**config.mk**
```make
export PLATFORM = ihp-sg13g2
export DESIGN_NAME = sha1_core
export DESIGN_NICKNAME = d
export VERILOG_FILES = /design/src/rtl/sha1_core.sv
export SDC_FILE = /design/constraint.sdc
export NUM_CORES = 2
export LEC_CHECK = 0
export ABC_AREA = 1
export BUFFER_PORTS_ARGS = -buffer_cell sg13g2_buf_2
export CORE_ASPECT_RATIO = 0.7
export CORE_MARGIN = 20
export CORE_UTILIZATION = 60
export DETAILED_ROUTE_END_ITERATION = 8
export PLACE_DENSITY = 0.79
export SLEW_MARGIN = 25
export SYNTH_ARGS = -nofsm -noshare
export SYNTH_HDL_FRONTEND = slang
export SYNTH_SLANG_ARGS = --single-unit
```
**constraint.sdc**
```tcl
create_clock -name clk -period 3.4 [get_ports clk]
set_input_delay 0.68 -clock clk [delete_from_list [all_inputs] [get_ports clk]]
set_output_delay 0.68 -clock clk [all_outputs]
set_load 0.02 [all_outputs]
```
**src/rtl/sha1_core.sv**
```systemverilog
// sha1_core: single-block SHA-1 compression engine.
// One 512-bit pre-padded block is compressed per start. The chaining value
// H0..H4 persists across blocks, so a multi-block message is hashed by feeding
// its blocks in order after one reset.
// Ports:
//   clk      rising-edge clock
//   reset    asynchronous active-low reset; restores the IV and clears done
//   feed     block-start request; a low-to-high transition seen in IDLE starts
//   message  padded block, message[511:480] = W0
//   hash     {H0,H1,H2,H3,H4}, driven directly from the H registers
//   done     high once the last accepted block has been folded into H
module sha1_core (
  input  logic         clk,
  input  logic         reset,
  input  logic         feed,
  input  logic [511:0] message,
  output logic [159:0] hash,
  output logic         done
);

  localparam logic [31:0] IV0 = 32'h67452301;
  localparam logic [31:0] IV1 = 32'hEFCDAB89;
  localparam logic [31:0] IV2 = 32'h98BADCFE;
  localparam logic [31:0] IV3 = 32'h10325476;
  localparam logic [31:0] IV4 = 32'hC3D2E1F0;
  localparam logic [31:0] K0  = 32'h5A827999;
  localparam logic [31:0] K1  = 32'h6ED9EBA1;
  localparam logic [31:0] K2  = 32'h8F1BBCDC;
  localparam logic [31:0] K3  = 32'hCA62C1D6;

  typedef enum logic [1:0] {IDLE = 2'd0, ROUND = 2'd1, FINAL = 2'd2} state_t;

  state_t      state_q, state_d;
  logic [6:0]  t_q, t_d;
  logic        done_q, done_d;
  logic        feed_prev_q, feed_prev_d;
  logic [31:0] h0_q, h1_q, h2_q, h3_q, h4_q;
  logic [31:0] h0_d, h1_d, h2_d, h3_d, h4_d;
  logic [31:0] a_q, b_q, c_q, d_q, e_q;
  logic [31:0] a_d, b_d, c_d, d_d, e_d;
  logic [31:0] w_q [16];
  logic [31:0] w_d [16];
  logic        start;
  logic [31:0] tmp;
  logic [31:0] w_new;

  function automatic logic [31:0] rotl1(input logic [31:0] x);
    return {x[30:0], x[31]};
  endfunction

  function automatic logic [31:0] rotl5(input logic [31:0] x);
    return {x[26:0], x[31:27]};
  endfunction

  function automatic logic [31:0] rotl30(input logic [31:0] x);
    return {x[1:0], x[31:2]};
  endfunction

  function automatic logic [31:0] f_func(input logic [6:0] t, input logic [31:0] b,
                                         input logic [31:0] c, input logic [31:0] d);
    if (t < 7'd20)      return (b & c) | (~b & d);
    else if (t < 7'd40) return b ^ c ^ d;
    else if (t < 7'd60) return (b & c) | (b & d) | (c & d);
    else                return b ^ c ^ d;
  endfunction

  function automatic logic [31:0] k_func(input logic [6:0] t);
    if (t < 7'd20)      return K0;
    else if (t < 7'd40) return K1;
    else if (t < 7'd60) return K2;
    else                return K3;
  endfunction

  always_comb begin
    state_d     = state_q;
    t_d         = t_q;
    done_d      = done_q;
    feed_prev_d = feed;
    h0_d = h0_q; h1_d = h1_q; h2_d = h2_q; h3_d = h3_q; h4_d = h4_q;
    a_d  = a_q;  b_d  = b_q;  c_d  = c_q;  d_d  = d_q;  e_d  = e_q;
    w_d  = w_q;
    start = (state_q == IDLE) && feed && !feed_prev_q;
    // w_q[0] always holds W[t]; the window slides one word per round.
    tmp   = rotl5(a_q) + f_func(t_q, b_q, c_q, d_q) + e_q + k_func(t_q) + w_q[0];
    w_new = rotl1(w_q[13] ^ w_q[8] ^ w_q[2] ^ w_q[0]);

    case (state_q)
      IDLE: begin
        if (start) begin
          for (int i = 0; i < 16; i++) w_d[i] = message[511 - 32*i -: 32];
          a_d = h0_q; b_d = h1_q; c_d = h2_q; d_d = h3_q; e_d = h4_q;
          t_d     = 7'd0;
          done_d  = 1'b0;
          state_d = ROUND;
        end
      end
      ROUND: begin
        e_d = d_q;
        d_d = c_q;
        c_d = rotl30(b_q);
        b_d = a_q;
        a_d = tmp;
        for (int i = 0; i < 15; i++) w_d[i] = w_q[i+1];
        w_d[15] = w_new;
        t_d = t_q + 7'd1;
        if (t_q == 7'd79) state_d = FINAL;
      end
      FINAL: begin
        h0_d = h0_q + a_q;
        h1_d = h1_q + b_q;
        h2_d = h2_q + c_q;
        h3_d = h3_q + d_q;
        h4_d = h4_q + e_q;
        done_d  = 1'b1;
        state_d = IDLE;
      end
      default: state_d = IDLE;
    endcase
  end

  // Control and chaining state: cleared / reloaded with the IV on reset.
  always_ff @(posedge clk or negedge reset) begin
    if (!reset) begin
      state_q     <= IDLE;
      t_q         <= 7'd0;
      done_q      <= 1'b0;
      feed_prev_q <= 1'b0;
      h0_q <= IV0; h1_q <= IV1; h2_q <= IV2; h3_q <= IV3; h4_q <= IV4;
    end else begin
      state_q     <= state_d;
      t_q         <= t_d;
      done_q      <= done_d;
      feed_prev_q <= feed_prev_d;
      h0_q <= h0_d; h1_q <= h1_d; h2_q <= h2_d; h3_q <= h3_d; h4_q <= h4_d;
    end
  end

  // Working variables and schedule window are always loaded before use.
  always_ff @(posedge clk) begin
    a_q <= a_d; b_q <= b_d; c_q <= c_d; d_q <= d_d; e_q <= e_d;
    w_q <= w_d;
  end

  assign hash = {h0_q, h1_q, h2_q, h3_q, h4_q};
  assign done = done_q;

endmodule

```
==> results by stage <==
Status:
- The run finished, with violations left.
- The final reports fail on fanout limit, setup timing.

Die:
- The area of the die is a little under 200000 um^2.
- The count of pins on the block boundary is 676.
- Once the floorplan was initialized, standard cells occupied about three fifths of the core.
- The horizontal die dimension is ~520 um.
- The design received a total of 0 well taps at floorplan.
- The core footprint is approximately 160000 um^2.
- The vertical die dimension is 376 um.
- The number of placement rows is between 80 and 90.

Min path:
- The count of cells along the worst hold path is 2.
- The type of the tightest min-delay check is flop to flop.
- In this run the most critical hold path is launched from w_q[395].
- The hold-critical path endpoint is w_q[395].

Worst setup path:
- The type of the worst setup path is flop to flop.
- The end of the worst register-to-register path is h4_q[18].
- STA puts the critical path data required time at 3.64 ns.
- The peak fanout along the critical path is 3.
- The cell depth of the worst flop-to-flop path is 42.
- The slowest stage of the critical path belongs to the cell sg13g2_dfrbpq_2.
- The origin of the critical flop-to-flop path is e_q[1].
- The type of origin of the critical path is a flop.
- The library cell appearing most often on the critical path is sg13g2_buf_1.
- The worst path arrival time is about 4.1 ns.
- The kind of end point of the critical path is a flop.
- In this run the register-to-register setup slack is -0.42 ns.
- In this design, the stage delay of the slowest critical-path cell is 0.19 ns.

CTS:
- Clock latency on the worst-skew pair, taken at its later pin, is 0.36 ns.
- Counting every sink on the clock net gives 843.
- The deepest clock path buffer count is 3.
- The number of buffers created by CTS is between 100 and 150.
- The number of H-tree levels is 4.
- The post-CTS clock slew at the launch and capture registers of the worst setup and hold paths is 0.03 ns.
- TritonCTS built the clock tree.
- The tree is rooted in a sg13g2_buf_16.

Routing:
- Summed over all layers, the routed wires come to roughly 270000 um.
- Once detail routing completed, the nets flagged for antenna violations numbered 0.
- After detailed routing, the wire length on Metal2 is around 120000 um.
- After detailed routing, the Metal3 layer carries 128000 um of wire.
- After detailed routing, the number of remaining DRC violations is 0.
- The total vias in the final route is ~54000.
- After detailed routing, the Metal4 layer carries 19400 um of wire.
- In this run, the number of DRC markers left after iteration 0 of detailed routing was approximately 3900.
- The wire length per cell is around 30 um.
- Dividing the detail-routed via count by the number of cells gives between 6 and 7.
- The pre-antenna-repair detailed-routing pass consisted of 6 iterations.

Synthesis:
- The total standard cell area after synthesis is 96700 um^2.
- The gate count after technology mapping is just under 7000.
- The leading area contributor after synthesis is sg13g2_dfrbpq_1.
- In this run the biggest area consumer among cell types represents between 40% and 50% of the synthesized area.
- Of the synthesized area, sequential elements account for between 40% and 50%.
- Counting flops and latches in the post-synthesis netlist gives 843.
- In this run, distinct cell masters in the synthesized netlist total 34.
- After synthesis, the mean cell area works out to approximately 14 um^2.
- For this run, the number of Yosys warnings is 1.
- Yosys attributes the largest share of cell area to sg13g2_dfrbpq_1 43%, sg13g2_o21ai_1 14%, sg13g2_nand2_1 9.6%.

STA:
- At the pin with the least slew margin, the transition time is 0.576 ns.
- The max-fanout violation count is 1.
- Setup violations remaining at the end of the flow were counted as 32.
- The number of hold-slack violations in the final timing report is 0.
- On the final layout, the worst hold slack is between 0.2 and 0.3 ns.
- The maximum clock skew at final layout is 0.0140 ns.
- The total count of max-transition violations in the final report is 0.
- Setup repair after global routing could not meet its margin everywhere.
- Of the available clock period, the critical path in the final layout requires 112%.
- The peak clock frequency supported by timing is between 200 and 300 MHz.
- The shortest period the worst path allows is 3.82 ns.
- The normalized max-slew margin is roughly 77%.
- After layout, the worst setup slack is -0.415 ns.

Finish:
- The share of post-route cells with drive strength above 1 is between 10% and 20%.
- Across the whole layout, storage elements account for around 41000 um^2.
- The net count reported at finish is about 9400.
- After filler insertion, the fill cell instance count of the layout stands at between 7000 and 8000.
- Relative to the synthesized area, the layout overhead comes to 19.4%.
- The area of combinational cells with multiple inputs is about 46000 um^2.
- The most frequent standard cell in the layout excluding fill and tap cells is sg13g2_o21ai_1.
- The antenna diode count is 0.
- The library cells used most frequently in the layout, excluding fill and tap cells, are 1462 x sg13g2_o21ai_1, 1232 x sg13g2_nand2_1, 1039 x sg13g2_buf_1.

Global route:
- The first global-routing pass estimated 386000 um of wire.
- The via count of the first global-routing pass was 51500.
- The initial antenna violation count is 0.
- Global routing used between 10% and 20% of the available tracks across all layers.
- The largest net degree at the start of global routing is 17.
- Global routing finished with a remaining overflow of 0.

Flow run:
- The tool flagged a number of max-cap violations equal to 0.

Place:
- The congestion estimate from routability-driven global placement came to just under 0.6.
- The total of buffers placed on input and output ports is between 600 and 700.
- The post-DP HPWL is 213000 um.
flip-flops by register name, indices dropped and copies added (netlist names), 32 cells and up:
signal	cells
w_q	512
a_q	32
b_q	32
c_q	32
d_q	32
e_q	32
h0_q	32
h1_q	32
h2_q	32
h3_q	32
h4_q	32
how the worst max path moves through the flow:
stage,slack (ns),start,to
2_1_floorplan,0.30,t_q[5],a_q[26]
3_3_place_gp,0.05,e_q[1],h4_q[31]
3_5_place_dp,-0.13,h4_q[1],h4_q[30]
4_1_cts,-0.06,b_q[1],h1_q[7]
5_1_grt,-0.66,b_q[1],h1_q[31]
6_report,-0.42,e_q[1],h4_q[18]
what timing repair did:
action                     4_1_cts  5_1_grt
setup endpoints to repair       11       61
hold buffers                     0        0
pin swaps                       16       67
gates resized for setup         14       97
setup buffers                  420      184
layout make-up:
cell class                      instances  area share, %
Tie cell                              672           4.22
Timing Repair Buffer                 1764           12.3
Inverter                              474           2.36
Clock buffer                          130           5.11
Multi-Input combinational cell       5017           40.2
Sequential cell                       843           35.8
Yosys cell counts:
cell and count:
sg13g2_o21ai_1 1462, sg13g2_nand2_1 1277, sg13g2_dfrbpq_1 843, sg13g2_nand2b_1 591, sg13g2_buf_1 483, sg13g2_inv_1 411, sg13g2_xnor2_1 278, sg13g2_nor2_1 264
sg13g2_a21oi_1 242, sg13g2_nand3_1 192, sg13g2_xor2_1 159, sg13g2_a22oi_1 154, sg13g2_nand2_2 117, sg13g2_a21o_1 97, sg13g2_buf_8 81, sg13g2_and2_1 67
sg13g2_inv_2 59, sg13g2_nor2b_1 46, sg13g2_buf_4 23, sg13g2_nand2b_2 19, sg13g2_nand3b_1 16, sg13g2_buf_16 15, sg13g2_buf_2 9, sg13g2_nor3_1 9
sg13g2_a21oi_2 7, sg13g2_nor2b_2 6, sg13g2_or2_1 5, sg13g2_inv_4 3, sg13g2_nor2_2 3, sg13g2_or2_2 3, sg13g2_a221oi_1 2, sg13g2_inv_8 1
sg13g2_nand4_1 1, sg13g2_tiehi 1
metal layers:
layer	GRT usage [%]	part of all wire, %
Metal3	29.6	48
Metal4	0.987	7.2
Metal2	38.1	45
Metal5	0.0943	0.20
cells by family (layout without fill, tap and decap cells):
logic type	count (synthesis)	after routing	synth area share, %
other	1	672	0.00750
XOR/XNOR	437	437	6.56
AND/OR/NAND/NOR	2616	2616	22.1
flip-flops	843	843	42.7
buffers and inverters	1085	2368	9.54
AO/OA/AOI/OAI	1964	1964	19.1
worst max-delay path: cells and delay by family (launching register included):
kind                   cells  cell delay, ns
AND/OR/NAND/NOR           21            1.88
buffers and inverters     17            1.31
flip-flops                 1            0.19
AO/OA/AOI/OAI              3            0.18
XOR/XNOR                   1            0.13
metrics by stage:
stage | setup TNS [ns] | util, % | setup slack, ns | instance area (um^2) | std cells
final | -5.25 | 72.4 | -0.415 | 115000 | 8900
after global routing | -15.85 | 72.4 | -0.662 | 115000 | 8900
after CTS | -0.307 | 72.1 | -0.0572 | 115000 | 8874
after detailed placement | -0.489 | 66.4 | -0.131 | 106000 | 8324
after global placement | 0 | 66.4 | 0.0499 | 106000 | 8324
after floorplan | 0 | - | 0.296 | 102000 | 7617
Power is not shown: default switching activity piles up to over one toggle a cycle in this logic, so the estimate is an artifact.
